**src/rtl/cpu_pkg.sv**
```systemverilog
// cpu_pkg: shared FPU opcode encodings, error/requester widths and small helpers
package cpu_pkg;
  localparam int FPU_OPE_W = 4;
  localparam int FPU_ERR_W = 3;
  localparam int REQ_ID_W = 1;
  typedef enum logic [FPU_OPE_W-1:0] {
    FPU_ADD, FPU_SUB, FPU_MUL, FPU_DIV, FPU_SQRT, FPU_MIN,
    FPU_MAX, FPU_CVT_WS, FPU_CVT_SW, FPU_FEQ, FPU_FLT, FPU_FLE
  } fpu_ope_e;
  typedef logic [REQ_ID_W-1:0] req_id_t;
  function automatic logic fpu_ope_ok(input logic [FPU_OPE_W-1:0] ope);
    return ope <= FPU_OPE_W'(FPU_FLE);
  endfunction
endpackage

```
**src/rtl/fpu_tag_fifo.sv**
```systemverilog
// fpu_tag_fifo: in-order FIFO of requester ids for ops issued to the shared FPU
module fpu_tag_fifo
  import cpu_pkg::*;
#(
  parameter int DEPTH = 4
) (
  input  logic                     clk,
  input  logic                     rstn,
  input  logic                     push_i,
  input  req_id_t                  tag_i,
  input  logic                     pop_i,
  output req_id_t                  head_o,
  output logic [$clog2(DEPTH):0]   count_o
);
  localparam int PW = $clog2(DEPTH);
  localparam int CW = PW + 1;
  req_id_t         mem_q [DEPTH];
  logic [PW-1:0]   wp_q, rp_q;
  logic [CW-1:0]   cnt_q, cnt_d;
  // push and pop together leave the occupancy unchanged
  always_comb cnt_d = cnt_q + CW'(push_i) - CW'(pop_i);
  // pointers are exactly log2(DEPTH) bits so they wrap without explicit compare
  always_ff @(posedge clk) begin
    if (!rstn) begin
      wp_q  <= '0;
      rp_q  <= '0;
      cnt_q <= '0;
      for (int i = 0; i < DEPTH; i++) mem_q[i] <= '0;
    end else begin
      if (push_i) begin
        mem_q[wp_q] <= tag_i;
        wp_q        <= wp_q + 1'b1;
      end
      if (pop_i) rp_q <= rp_q + 1'b1;
      cnt_q <= cnt_d;
    end
  end
  assign head_o  = mem_q[rp_q];
  assign count_o = cnt_q;
endmodule

```
**src/rtl/fpu_share_arb.sv**
```systemverilog
// fpu_share_arb: round-robin sharing of one pipelined FPU between two requesters
module fpu_share_arb
  import cpu_pkg::*;
#(
  parameter int MAX_OUT = 4
) (
  input  logic                 clk,
  input  logic                 rstn,
  input  logic [FPU_OPE_W-1:0] rq_ope_0,
  input  logic [31:0]          rq_in1_0,
  input  logic [31:0]          rq_in2_0,
  input  logic                 rq_in_vld_0,
  output logic                 rq_in_rdy_0,
  output logic [31:0]          rq_out_data_0,
  output logic                 rq_out_vld_0,
  input  logic                 rq_out_rdy_0,
  output logic [FPU_ERR_W-1:0] rq_err_0,
  input  logic                 rq_err_clr_0,
  input  logic [FPU_OPE_W-1:0] rq_ope_1,
  input  logic [31:0]          rq_in1_1,
  input  logic [31:0]          rq_in2_1,
  input  logic                 rq_in_vld_1,
  output logic                 rq_in_rdy_1,
  output logic [31:0]          rq_out_data_1,
  output logic                 rq_out_vld_1,
  input  logic                 rq_out_rdy_1,
  output logic [FPU_ERR_W-1:0] rq_err_1,
  input  logic                 rq_err_clr_1,
  output logic [FPU_OPE_W-1:0] f_ope_data,
  output logic [31:0]          f_in1_data,
  output logic [31:0]          f_in2_data,
  output logic                 f_in_vld,
  input  logic                 f_in_rdy,
  input  logic [31:0]          f_out_data,
  input  logic                 f_out_vld,
  output logic                 f_out_rdy,
  input  logic [FPU_ERR_W-1:0] f_err,
  output logic                 orphan_err
);
  localparam int CW = $clog2(MAX_OUT) + 1;
  logic [FPU_OPE_W-1:0] f_ope_q;
  logic [31:0]          f_in1_q, f_in2_q;
  logic                 f_in_vld_q;
  req_id_t              last_q;
  logic [FPU_ERR_W-1:0] err0_q, err0_d, err1_q, err1_d;
  logic                 orphan_q, orphan_d;
  logic                 issue_busy, full, elig0, elig1, gnt0, gnt1, push, pop, nonempty;
  logic                 head_is0, head_is1;
  req_id_t              head;
  logic [CW-1:0]        count;
  // full uses the registered count so a same-cycle pop never opens a slot early
  assign issue_busy = f_in_vld_q & ~f_in_rdy;
  assign full       = count == CW'(MAX_OUT);
  assign elig0      = rq_in_vld_0 & ~issue_busy & ~full;
  assign elig1      = rq_in_vld_1 & ~issue_busy & ~full;
  assign gnt0       = elig0 & (~elig1 | last_q == req_id_t'(1));
  assign gnt1       = elig1 & (~elig0 | last_q == req_id_t'(0));
  assign push       = gnt0 | gnt1;
  assign rq_in_rdy_0 = gnt0;
  assign rq_in_rdy_1 = gnt1;
  // results return in issue order; the head tag alone decides who sees them
  assign nonempty      = count != '0;
  assign head_is0      = head == req_id_t'(0);
  assign head_is1      = head == req_id_t'(1);
  assign rq_out_vld_0  = f_out_vld & nonempty & head_is0;
  assign rq_out_vld_1  = f_out_vld & nonempty & head_is1;
  assign rq_out_data_0 = f_out_data;
  assign rq_out_data_1 = f_out_data;
  assign f_out_rdy     = nonempty & (head_is1 ? rq_out_rdy_1 : rq_out_rdy_0);
  assign pop           = f_out_vld & f_out_rdy;
  fpu_tag_fifo #(.DEPTH(MAX_OUT)) u_tags (
    .clk     (clk),
    .rstn    (rstn),
    .push_i  (push),
    .tag_i   (req_id_t'(gnt1)),
    .pop_i   (pop),
    .head_o  (head),
    .count_o (count)
  );
  // clear first, then OR in a completing error so a coincident error survives the clear
  always_comb begin
    err0_d   = (rq_err_clr_0 ? '0 : err0_q) | ((pop & head_is0) ? f_err : '0);
    err1_d   = (rq_err_clr_1 ? '0 : err1_q) | ((pop & head_is1) ? f_err : '0);
    orphan_d = orphan_q | (f_out_vld & ~nonempty);
  end
  // operand register: load on grant, drop valid once the FPU has taken it
  always_ff @(posedge clk) begin
    if (!rstn) begin
      f_ope_q    <= '0;
      f_in1_q    <= '0;
      f_in2_q    <= '0;
      f_in_vld_q <= 1'b0;
      last_q     <= req_id_t'(1);
    end else if (push) begin
      f_ope_q    <= gnt1 ? rq_ope_1 : rq_ope_0;
      f_in1_q    <= gnt1 ? rq_in1_1 : rq_in1_0;
      f_in2_q    <= gnt1 ? rq_in2_1 : rq_in2_0;
      f_in_vld_q <= 1'b1;
      last_q     <= req_id_t'(gnt1);
    end else if (f_in_rdy) begin
      f_in_vld_q <= 1'b0;
    end
  end
  // sticky per-requester and orphan error status
  always_ff @(posedge clk) begin
    if (!rstn) begin
      err0_q   <= '0;
      err1_q   <= '0;
      orphan_q <= 1'b0;
    end else begin
      err0_q   <= err0_d;
      err1_q   <= err1_d;
      orphan_q <= orphan_d;
    end
  end
  assign f_ope_data = f_ope_q;
  assign f_in1_data = f_in1_q;
  assign f_in2_data = f_in2_q;
  assign f_in_vld   = f_in_vld_q;
  assign rq_err_0   = err0_q;
  assign rq_err_1   = err1_q;
  assign orphan_err = orphan_q;
endmodule
```
**config.mk**
```make
export PLATFORM = ihp-sg13g2
export DESIGN_NAME = fpu_share_arb
export DESIGN_NICKNAME = d
export VERILOG_FILES = /design/src/rtl/cpu_pkg.sv /design/src/rtl/fpu_tag_fifo.sv /design/src/rtl/fpu_share_arb.sv
export SDC_FILE = /design/constraint.sdc
export NUM_CORES = 1
export LEC_CHECK = 0
export ABC_AREA = 0
export BUFFER_PORTS_ARGS = -buffer_cell sg13g2_buf_4
export CAP_MARGIN = 20
export CORE_MARGIN = 24
export CORE_UTILIZATION = 43
export CTS_CLUSTER_SIZE = 4
export DETAILED_ROUTE_END_ITERATION = 10
export PLACE_DENSITY_LB_ADDON = 0.05
export REMOVE_ABC_BUFFERS = 1
export SYNTH_ARGS = -nofsm -noshare
export SYNTH_HDL_FRONTEND = slang
export SYNTH_SLANG_ARGS = --single-unit
export TNS_END_PERCENT = 50
```
**constraint.sdc**
```tcl
create_clock -name clk -period 1.28 [get_ports clk]
set_input_delay 0.32 -clock clk [delete_from_list [all_inputs] [get_ports clk]]
set_output_delay 0.32 -clock clk [all_outputs]
set_load 0.01 [all_outputs]
```
---- Word-level counts from Yosys, hierarchy flattened ----
Memory sizes are Yosys's and may differ from the RTL's. A register that Yosys moved wholly into a read port is not among the register bits.
Cells that the tools add are included.
operators by class
  multiplexer cells ....................... 19
  bitwise logic cells ..................... 29
  $add $sub $neg .......................... 4
  eq/ne operators ......................... 1
  reductions and logical operators ........ 3
operators with widths
  operator                                      count
  two-way mux 32 bit                            2
  bitwise AND 1 bit                             15
  two-way mux 3 bit                             4
  two-way mux 1 bit                             9
  inverter 1 bit                                8
  two-way mux 2 bit                             3
  OR 3 bit                                      2
  adder 2 x 1 -> 2 bit (second input constant)  2
  two-way mux 4 bit                             1
  OR 1 bit                                      4
  adder 3 x 1 -> 3 bit                          1
  equality test 3 bit (second input constant)   1
  nonzero test 3 bit                            1
  subtractor 3 x 1 -> 3 bit                     1
  nonzero test 2 bit                            1
  OR reduction 1 bit                            1
word-level totals
  RAM bits ................................ 4
  register bits ........................... 84
  output and inout bits ................... 145
  bits of input ports ..................... 181
  memories kept ........................... 1
  word-level logic and storage cells ...... 68
memory list
  memory        words  width  read ports  clocked after memory_dff  wr ports  RTL line            text
  u_tags.mem_q  4      1      1           1                         4         fpu_tag_fifo.sv:17  req_id_t mem_q [DEPTH];

---- Logic depth before layout (Yosys ltp) ----
Gate-level depths: netlist of run 1.
  depth in word-level cells ............... 14
  mapped depth ............................ 9
  depth with buffers taken out ............ 5

---- Hierarchy ----
A second synthesis of run 1 with hierarchy kept.
second synthesis, totals
  cell total of the unflattened synthesis .. 564
  area, all modules ....................... 9048.4 sq um
modules (own cells, without submodules)
  module         instances  cells an instance  area an instance (sq um)
  fpu_share_arb  1          508                7909.0
  fpu_tag_fifo   1          56                 1139.4

---- Worst setup path before layout of run 1 ----
No wires, ideal clock.
  path type ............................... reg2reg
  start ................................... register (tool-made name)
  end ..................................... register u_tags.cnt_q[2] (netlist: u_tags.count_o[2])
  clock period less this slack ............ 1.284 ns
  path slack .............................. -0.004 ns
  path buffers ............................ 1
  stages on the path, launching flop included .. 7
  setup time .............................. 0.118 ns
  arrival time ............................ 1.167 ns
  cell sequence ........................... dfrbpq_1 mux4_1 nor4_2 or2_1 buf_8 mux2_2 mux2_1
RTL lines
  element               RTL line            text
  to (signal assigned)  fpu_tag_fifo.sv:35  cnt_q <= cnt_d;
  to (decl)             fpu_tag_fifo.sv:19  logic [CW-1:0] cnt_q, cnt_d;

==> metrics.txt, run 1 <==
outcome complete, but fails checks; failing checks max-fanout violations, negative setup slack; top_reg_cell synth dfrbpq_1; WL/cell 29.6 µm; Crit path largest cell delay 0.22 ns; number of buffers added on ports 229; Critical Path End Type primary output; Commonest cells post-synth nand3_1, buf_1, dfrbpq_1; top cells by area, synth dfrbpq_1, nand3_1, and3_1; share of cells above drive strength 1 34.7%; slowest CP cell mux4_1; CP Class flop to primary output; Synth cell types 33; area of the multi-input gates 0.00422 mm²; FF+latch count, synth 90; H-tree Lvls 4; Max clock buf depth 2; Clk Latency, worst-skew pair 0.30 ns; GRT Util Overall 9.81%; total power between 0.01 and 0.015 W; number of cells produced by synthesis ~640; Post-Syn Area 0.00969 mm²; Avg Inst Size Synth 15.1 µm²; max-cap violations 0; largest net degree at the start of global routing 17; initial antenna violation count 0; RePlAce Congestion 0.597; vias in the first global route 5769; final setup vio count 6; max_slew headroom about 89%; WP data required approximately 0.96 ns; via/cell ratio 5.42; top-area cell type share of the netlist area a little under half; Tmin final about 1.4 ns; placed cell area 0.0142 mm²; f_max around 700 MHz; Fin. Hold Viols 0; Max VDD drop 7060 µV; top-count cell post-synth nand3_1; die area approximately 0.04 mm²; top cell type by total area after synthesis dfrbpq_1; first-pass GRT wire length 42.2 mm; cells along the critical path mux4_1 -> buf_2 -> buf_1 -> nand2_2 -> a21oi_2 -> buf_8; pwr/cell area 671 mW/mm²; Overflow after GRT 0; Worst-Margin Slew 0.263 ns; Final Cell Area 0.0154 mm²; Ports 326; Worst-path clk slew 0.03 ns; setup TNS -0.436 ns; DP Wirelength 24.6 mm; Via Count 5406; final wirelength ~30 mm; unrepaired setup endpoints after global routing yes; register area 0.00441 mm²; fill cell count 1071; crit path DAT 1.11 ns; Final Core Density 69.6%; Area Growth Syn to Fin 58.6%; buffers plus inverters on the worst setup path 3; Finished Layout Cells 998; Slew Limit Fails 0; First-pass DRT Iterations 4; R2R Setup Slk 0 ns; Worst Path Max Fanout 4; Chip Width 198 µm; CTS tree done; iteration-0 DRC count of the detailed router 288; CTS Root Cell buf_8; core area about 0.022 mm²; max-fanout violation count 1; DRC 0; final layout net count 1175; Yosys Warn Count 1; hold_buf cts 0; crit start category flop; CTS buffer count 17; Antenna diodes 0; antenna-violating nets left 0; Die Y 198 µm; Placed Cells 953; CP delay by family, top buffers and inverters; Setup Skew 0.00460 ns; Tap Count 0; number of placement rows 39; Worst Hold Class primary input to flop; setup ws final -0.150 ns; P_leak 563 nW; initial core utilization 43.9%; Sink Count 90; sequential area share after synthesis 45.5%; Final period util 112%
-- cell type report --
| cell class | instances | area share [%] |
|---|---|---|
| Tie cell | 90 | 4.25 |
| Inverter | 9 | 0.331 |
| Clock buffer | 17 | 4.87 |
| Clock inverter | 6 | 0.212 |
| Sequential cell | 90 | 28.7 |
| Timing Repair Buffer | 369 | 34.1 |
| Multi-Input combinational cell | 417 | 27.5 |
-- state kept, by name, indices dropped and copies added, names as in the netlist, named ones only --
name,count
f_in2_data,32
rq_err_1,3
f_in1_data,32
f_ope_data,4
u_tags.mem_q,4
last_q,1
orphan_err,1
rq_err_0,3
u_tags.wp_q,2
u_tags.count_o,3
u_tags.rp_q,2
f_in_vld,1
-- worst paths after layout --
kind	to	from	cells after the start
min	rq_err_0[0]	f_err[0]	3
max reg2reg	u_tags.count_o[1]	flop	6
min reg2reg	orphan_err	orphan_err	2
max	f_out_rdy	flop	6
-- report_power, final --
part / internal [W] / switching [W]
combinational: 0.00177 / 0.00124
sequential: 0.00437 / 0.000171
clock: 0.00188 / 0.000870
total: 0.00803 / 0.00228
-- cells in the final DEF, fill, tap and decap left out, drive strengths merged --
cell type  instances
buf              386
nand3            138
tiehi             90
dfrbpq            90
o21ai             72
and3              70
or2               70
nor2              16
inv               15
and2               8
mux2               8
a22oi              6
a21oi              5
nand2b             3
xnor2              3
nand2              3
nand3b             2
xor2               2
a21o               2
nor3               2
nor4               2
nor2b              1
mux4               1
or3                1
a221oi             1
and4               1
-- timing repair --
item / CTS / global route
setup endpoints to repair: 13 / 65
setup buffers: 13 / 9
pin swaps: 8 / 16
gates resized for setup: 15 / 29
-- worst reg2reg max path, delay by kind of cell (launching register included) --
family / cells / stage delay (ns)
DFF: 1 / 0.18
and+or+nand+nor: 2 / 0.32
muxes: 3 / 0.55
buffers and inverters: 1 / 0.11
-- metrics by stage --
stage	hold WS, ns	worst slack [ns]
after CTS	0.187	-0.162
after global routing	0.199	-0.230
after global placement	0.274	-0.0790
after floorplan	0.287	-3.66
after detailed placement	0.280	-0.150
final	0.208	-0.150
-- routing by layer --
layer / up-vias / share of wire [%] / routed length, µm / global-route usage (%)
Metal5: - / 3.2 / 935 / 1.16
Metal4: 52 / 2.1 / 612 / 0
Metal3: 139 / 46 / 13600 / 16.6
Metal2: 2369 / 49 / 14400 / 21.8
Metal1: 2846 / - / - / -
-- logic make-up after synthesis --
kind of cell / after synthesis / synth area share, %
AOI/OAI and AO/OA: 86 / 8.29
xor gates and xnor gates: 5 / 0.749
buffers and inverters: 136 / 11.2
DFF: 90 / 45.5
muxes: 9 / 1.93
other: 1 / 0.0749
and+or+nand+nor: 317 / 32.3
No activity file was read; power rests on OpenSTA's default activity.
==> run 2, diff against run 1 <==
- SETUP_SLACK_MARGIN: not set -> 0.02
==> metrics.txt, run 2 (synthesis gave the netlist of run 1 again) <==
CTS Root Cell buf_8; Setup Skew 0.00452 ns (-0.0000765 ns); max-fanout violation count 1 (unchanged); CTS tree done; Worst Hold Class primary input to flop; max-cap violations 0 (unchanged); Critical Path End Type primary output; initial antenna violation count 0 (unchanged); Ports 326 (unchanged); hold_buf cts 0 (unchanged); Max VDD drop 6930 µV (-1.8%); final setup vio count 4 (-2); P_leak 563 nW (-0.12%); DRC 0 (unchanged); CP Class flop to primary output; Clk Latency, worst-skew pair 0.30 ns (about the same); unrepaired setup endpoints after global routing yes; Fin. Hold Viols 0 (unchanged); CTS buffer count 17 (unchanged); share of cells above drive strength 1 34.2% (-0.44 points); via/cell ratio 5.45 (+0.63%); pre-CTS setup slack -0.150 ns (unchanged); Sink Count 90 (unchanged); number of placement rows 39 (unchanged); WL/cell 29.6 µm (about the same); hold slack 0.209 ns (+0.000440 ns); pwr/cell area 671 mW/mm² (about the same); f_max 700 MHz (+0.17%); RePlAce Congestion 0.597 (unchanged); outcome complete, but fails checks; setup ws final -0.148 ns (+0.00238 ns); number of buffers added on ports 229 (unchanged); Antenna diodes 0 (unchanged); Max clock buf depth 2 (unchanged); GRT Util Overall 9.81% (unchanged); leading cell type in the layout, fill and taps excluded buf_4; Area Growth Syn to Fin 58.9%; final wirelength 29.7 mm (+0.40%); Worst-Margin Slew 0.197 ns (-0.0660 ns); Metal2 global-route usage 21.8% (unchanged); antenna-violating nets left 0 (unchanged); placed cell area 0.0142 mm² (unchanged); GRT Metal3 Usage 16.6% (unchanged); final layout net count 1179 (+0.34%); Final Core Density 69.7% (+0.12 points); max_slew headroom 92.1% (+2.6 points); Worst Path Max Fanout 4 (unchanged); grt peak-use layer Metal2; cells along the critical path mux4_1 -> buf_2 -> buf_1 -> nand2_2 -> a21oi_2 -> buf_8; core area 0.0221 mm² (unchanged); Slew Limit Fails 0 (unchanged); Final Cell Area 0.0154 mm² (+0.18%); WP data required 0.96 ns (about the same); failing checks max-fanout violations, negative setup slack; Tap Count 0 (unchanged); most frequent cells in the layout buf_4, nand3_1, tiehi; Worst-path clk slew 0.03 ns (about the same); First-pass DRT Iterations 4 (unchanged); Chip Width 198 µm (unchanged); vias in the first global route 5769 (unchanged); largest net degree at the start of global routing 17 (unchanged); DP Wirelength 24.6 mm (unchanged); first-pass GRT wire length 42.2 mm (unchanged); initial core utilization 43.9% (unchanged); Via Count 5462 (+1.0%); Crit path largest cell delay 0.22 ns (about the same); Tmin final 1.43 ns (-0.00238 ns); crit path DAT 1.11 ns (about the same); Die Y 198 µm (unchanged); Overflow after GRT 0 (unchanged); Final period util 112% (-0.19 points); R2R Setup Slk 0 ns (unchanged); GRT Metal4 Usage 0% (unchanged); iteration-0 DRC count of the detailed router 281 (-2.4%); crit start category flop; die area 0.0393 mm² (unchanged); fill cell count 1067 (-0.37%); slowest CP cell mux4_1; H-tree Lvls 4 (unchanged)
run 2: final cells by class:
cell class,count,area [µm²],area share [%]
Timing Repair Buffer,373,5280,34.3
Clock buffer,17,749,4.87
Clock inverter,6,32.7,0.212
Sequential cell,90,4410,28.7
Inverter,9,50.8,0.330
Multi-Input combinational cell,417,4220,27.4
Tie cell,90,653,4.24
run 2: what timing repair did:
item                                    4_1_cts  5_1_grt
endpoints found under the setup margin       18       79
setup buffers                                13       13
resized for setup                            15       27
cloned                                        0        0
pin swaps                                     9       18
run 2: final timing paths:
kind | start | to | cells after the start
worst max register to register | flop | u_tags.count_o[2] | 6
worst min-delay path | f_err[0] | rq_err_0[0] | 3
worst min register to register | orphan_err | orphan_err | 2
worst max-delay path | flop | f_out_rdy | 6
run 2: worst max-delay path: cells and delay by family, from the launching register on:
kind,cells,cell delay (ns)
DFF,1,0.18
and+or+nand+nor,1,0.05
muxes,1,0.22
buffers and inverters,3,0.27
AOI/OAI and AO/OA,1,0.09
run 2: stage by stage:
stage               total power [W]  setup TNS (ns)  cells
global route                 0.0108           -1.18   1002
floorplan                   0.00595         -262.46    606
CTS                          0.0102          -0.467    989
global placement            0.00730           -3.10    952
finish                       0.0103          -0.432   1002
detailed placement          0.00736           -7.14    953
run 2: routing by layer:
metal | wire length, µm | vias up
Metal5 | 935 | -
Metal4 | 919 | 52
Metal3 | 13700 | 177
Metal2 | 14200 | 2381
Metal1 | - | 2852
run 2: power by group:
part | switching, W | internal [W]
clock | 0.000865 | 0.00188
combinational | 0.00125 | 0.00179
sequential | 0.000171 | 0.00437
==> run 3, diff against run 2 <==
- ABC_AREA: 0 -> 1
- CORE_UTILIZATION: 43 -> 41
==> metrics.txt, run 3 <==
DRC 0 (unchanged); vias in the first global route 5100 (-12%); Avg Inst Size Synth 15.0 µm² (-0.13%); CTS buffer count 17 (unchanged); max_slew headroom 93.3% (+1.2 points); CP Class flop to primary output; outcome complete, but fails checks; first-pass GRT wire length 36.7 mm (-13%); Tmin final 1.29 ns (-0.140 ns); via/cell ratio 5.08 (-6.8%); leading cell type in the layout, fill and taps excluded buf_4; fill cell count 1089 (+2.1%); top cells by area, synth dfrbpq_1, o21ai_1, a21oi_1; most frequent cells in the layout buf_4, o21ai_1, tiehi; crit path DAT 0.97 ns (-0.14 ns); antenna-violating nets left 0 (unchanged); unrepaired setup endpoints after global routing yes; sequential area share after synthesis 50.2% (+4.7 points); hold_buf cts 0 (unchanged); R2R Setup Slk 0.06 ns (+0.06 ns); Metal3 wire length 11.8 mm (-14%); First-pass DRT Iterations 4 (unchanged); setup ws final -0.00755 ns (+0.140 ns); xor/xnor share of the synthesized area 0.331% (-0.42 points); Critical Path End Type primary output; Ports 326 (unchanged); WHS Path Cells 3 (unchanged); H-tree Lvls 4 (unchanged); pre-CTS setup slack -0.0601 ns (+0.0896 ns); Post-Syn Area 0.00878 mm² (-9.4%); max-cap violations 0 (unchanged); cells on worst reg2reg path 12 (+6); crit start category flop; Worst Path Max Fanout 3 (-1); Area Growth Syn to Fin 58.4%; Antenna diodes 0 (unchanged); hold_sp f_err[1]; number of placement rows 38 (-2.6%); initial core utilization 41.9% (-2.0 points); number of buffers added on ports 229 (unchanged); Compound-Gate Fraction of Synth Area 22.9% (+15 points); P_leak 560 nW (-0.42%); Max VDD drop 56100 µV (+710%); DR WL Metal4 327 µm (-64%); number of cells produced by synthesis 584 (-9.3%); CTS tree done; Yosys Warn Count 1 (unchanged); Worst-Margin Slew 0.167 ns (-0.0302 ns); Clk Latency, worst-skew pair 0.29 ns (about the same); core area 0.0210 mm² (-5.1%); WL/cell 28.0 µm (-5.7%); top-area cell type share of the netlist area 50.2% (+4.7 points); Sink Count 90 (unchanged); Chip Width 194 µm (-1.9%); Worst-path clk slew 0.03 ns (about the same); Commonest cells post-synth o21ai_1, dfrbpq_1, a21oi_1; Setup Skew 0.00390 ns (-0.000617 ns); pwr/cell area 725 mW/mm² (+7.9%); Simple-Gate Fraction of Synth Area 14.8% (-18 points); CTS Root Cell buf_8; share of cells above drive strength 1 36.7% (+2.5 points); Fin. Hold Viols 0 (unchanged); final setup vio count 1 (-3); largest net degree at the start of global routing 17 (unchanged); Synth cell types 24 (-27%); die area 0.0378 mm² (-3.8%); Final Core Density 66.3% (-3.4 points); max-fanout violation count 1 (unchanged); Tap Count 0 (unchanged); top cell type by total area after synthesis dfrbpq_1; GRT Util Overall 9.08% (-0.73 points); Final period util 101% (-11 points); Final Cell Area 0.0139 mm² (-9.7%); Slew Limit Fails 0 (unchanged); DP Wirelength 22.2 mm (-9.9%); Metal2 WL 12.9 mm (-8.7%); Max clock buf depth 2 (unchanged); post-synthesis mux area share 0% (-1.9 points); final layout net count 1100 (-6.7%); RePlAce Congestion 0.568 (-4.9%); Worst Hold End rq_err_1[1]; final wirelength 25.8 mm (-13%); largest family of logic cells by synthesized area compound AO/OA/AOI/OAI gates; top-count cell post-synth o21ai_1; WP data required 0.96 ns (about the same); placed cell area 0.0129 mm² (-8.7%); Die Y 194 µm (-1.9%); Worst R2R Start u_tags.count_o[1]; iteration-0 DRC count of the detailed router 224 (-20%); f_max 777 MHz (+11%); FF+latch count, synth 90 (unchanged); failing checks max-fanout violations, negative setup slack; top_reg_cell synth dfrbpq_1; Worst Hold Class primary input to flop; Overflow after GRT 0 (unchanged); Via Count 4689 (-14%); FF-to-FF End f_in2_data[11]; initial antenna violation count 0 (unchanged)
## run 3: changes by cell type after synthesis, moves of 8 or more
| cell | delta |
|---|---|
| buf_1 | -27 |
| and2_1 | -8 |
| nand2b_1 | +66 |
| nand2_2 | +10 |
| a21oi_1 | +77 |
| nand2_1 | +24 |
| or2_1 | -70 |
| nand3_1 | -126 |
| and3_1 | -69 |
| o21ai_1 | +68 |
| inv_1 | +9 |
## run 3: what timing repair did
| item | 4_1_cts | 5_1_grt |
|---|---|---|
| endpoints found under the setup margin | 5 | 76 |
| setup buffers | 6 | 3 |
| gates resized for setup | 18 | 12 |
| pin swaps | 4 | 9 |
## run 3: cells by family after synthesis
logic type      count (synthesis)
buf+inv                       124
xor+xnor                        2
simple gates                  145
compound gates                222
other cells                     1
flops                          90
## run 3: worst max-delay path, stage by stage (launching register included)
cell,delay [ns]
dfrbpq_2,0.20
inv_4,0.03
nand2_2,0.04
nor2b_2,0.09
nor2_2,0.08
nand2_2,0.06
a21oi_2,0.08
buf_8,0.09
## run 3: how the worst max path moves through the flow
stage / cells past startpoint / to / slack [ns] / from
2_1_floorplan: 10 / u_tags.count_o[2] / -1.75 / f_in_rdy
3_3_place_gp: 11 / f_in2_data[13] / -0.04 / f_in_rdy
3_5_place_dp: 11 / f_in1_data[31] / -0.06 / f_in_rdy
4_1_cts: 8 / rq_in_rdy_1 / -0.03 / u_tags.count_o[0]
5_1_grt: 8 / rq_in_rdy_1 / -0.09 / u_tags.count_o[1]
6_report: 7 / f_out_rdy / -0.008 / flop
## run 3: layer usage
| layer | vias to the layer above | global-route usage, % | share of wire (%) |
|---|---|---|---|
| Metal5 | - | 1.02 | 3.0 |
| Metal4 | 28 | 0 | 1.3 |
| Metal3 | 72 | 15.2 | 46 |
| Metal2 | 2024 | 20.6 | 50 |
| Metal1 | 2565 | - | - |
## run 3: cell type report
cell class / count / area [µm²] / area share, %
Clock inverter: 6 / 32.7 / 0.235
Clock buffer: 17 / 749 / 5.39
Inverter: 18 / 111 / 0.796
Timing Repair Buffer: 333 / 4570 / 32.8
Tie cell: 90 / 653 / 4.70
Sequential cell: 90 / 4420 / 31.8
Multi-Input combinational cell: 369 / 3380 / 24.3
## run 3: power by group
| part | switching, W | internal (W) |
|---|---|---|
| logic | 0.00119 | 0.00145 |
| clock network | 0.000883 | 0.00188 |
| registers | 0.000201 | 0.00447 |
## run 3: metrics by stage
stage | TNS, ns | hold WS [ns] | cells | total power [W]
after floorplan | -136.37 | 0.281 | 567 | 0.00573
after global placement | -0.385 | 0.277 | 891 | 0.00717
after detailed placement | -1.59 | 0.288 | 891 | 0.00723
after CTS | -0.0655 | 0.188 | 920 | 0.0101
after global routing | -2.15 | 0.183 | 923 | 0.0105
final | -0.00755 | 0.212 | 923 | 0.0101
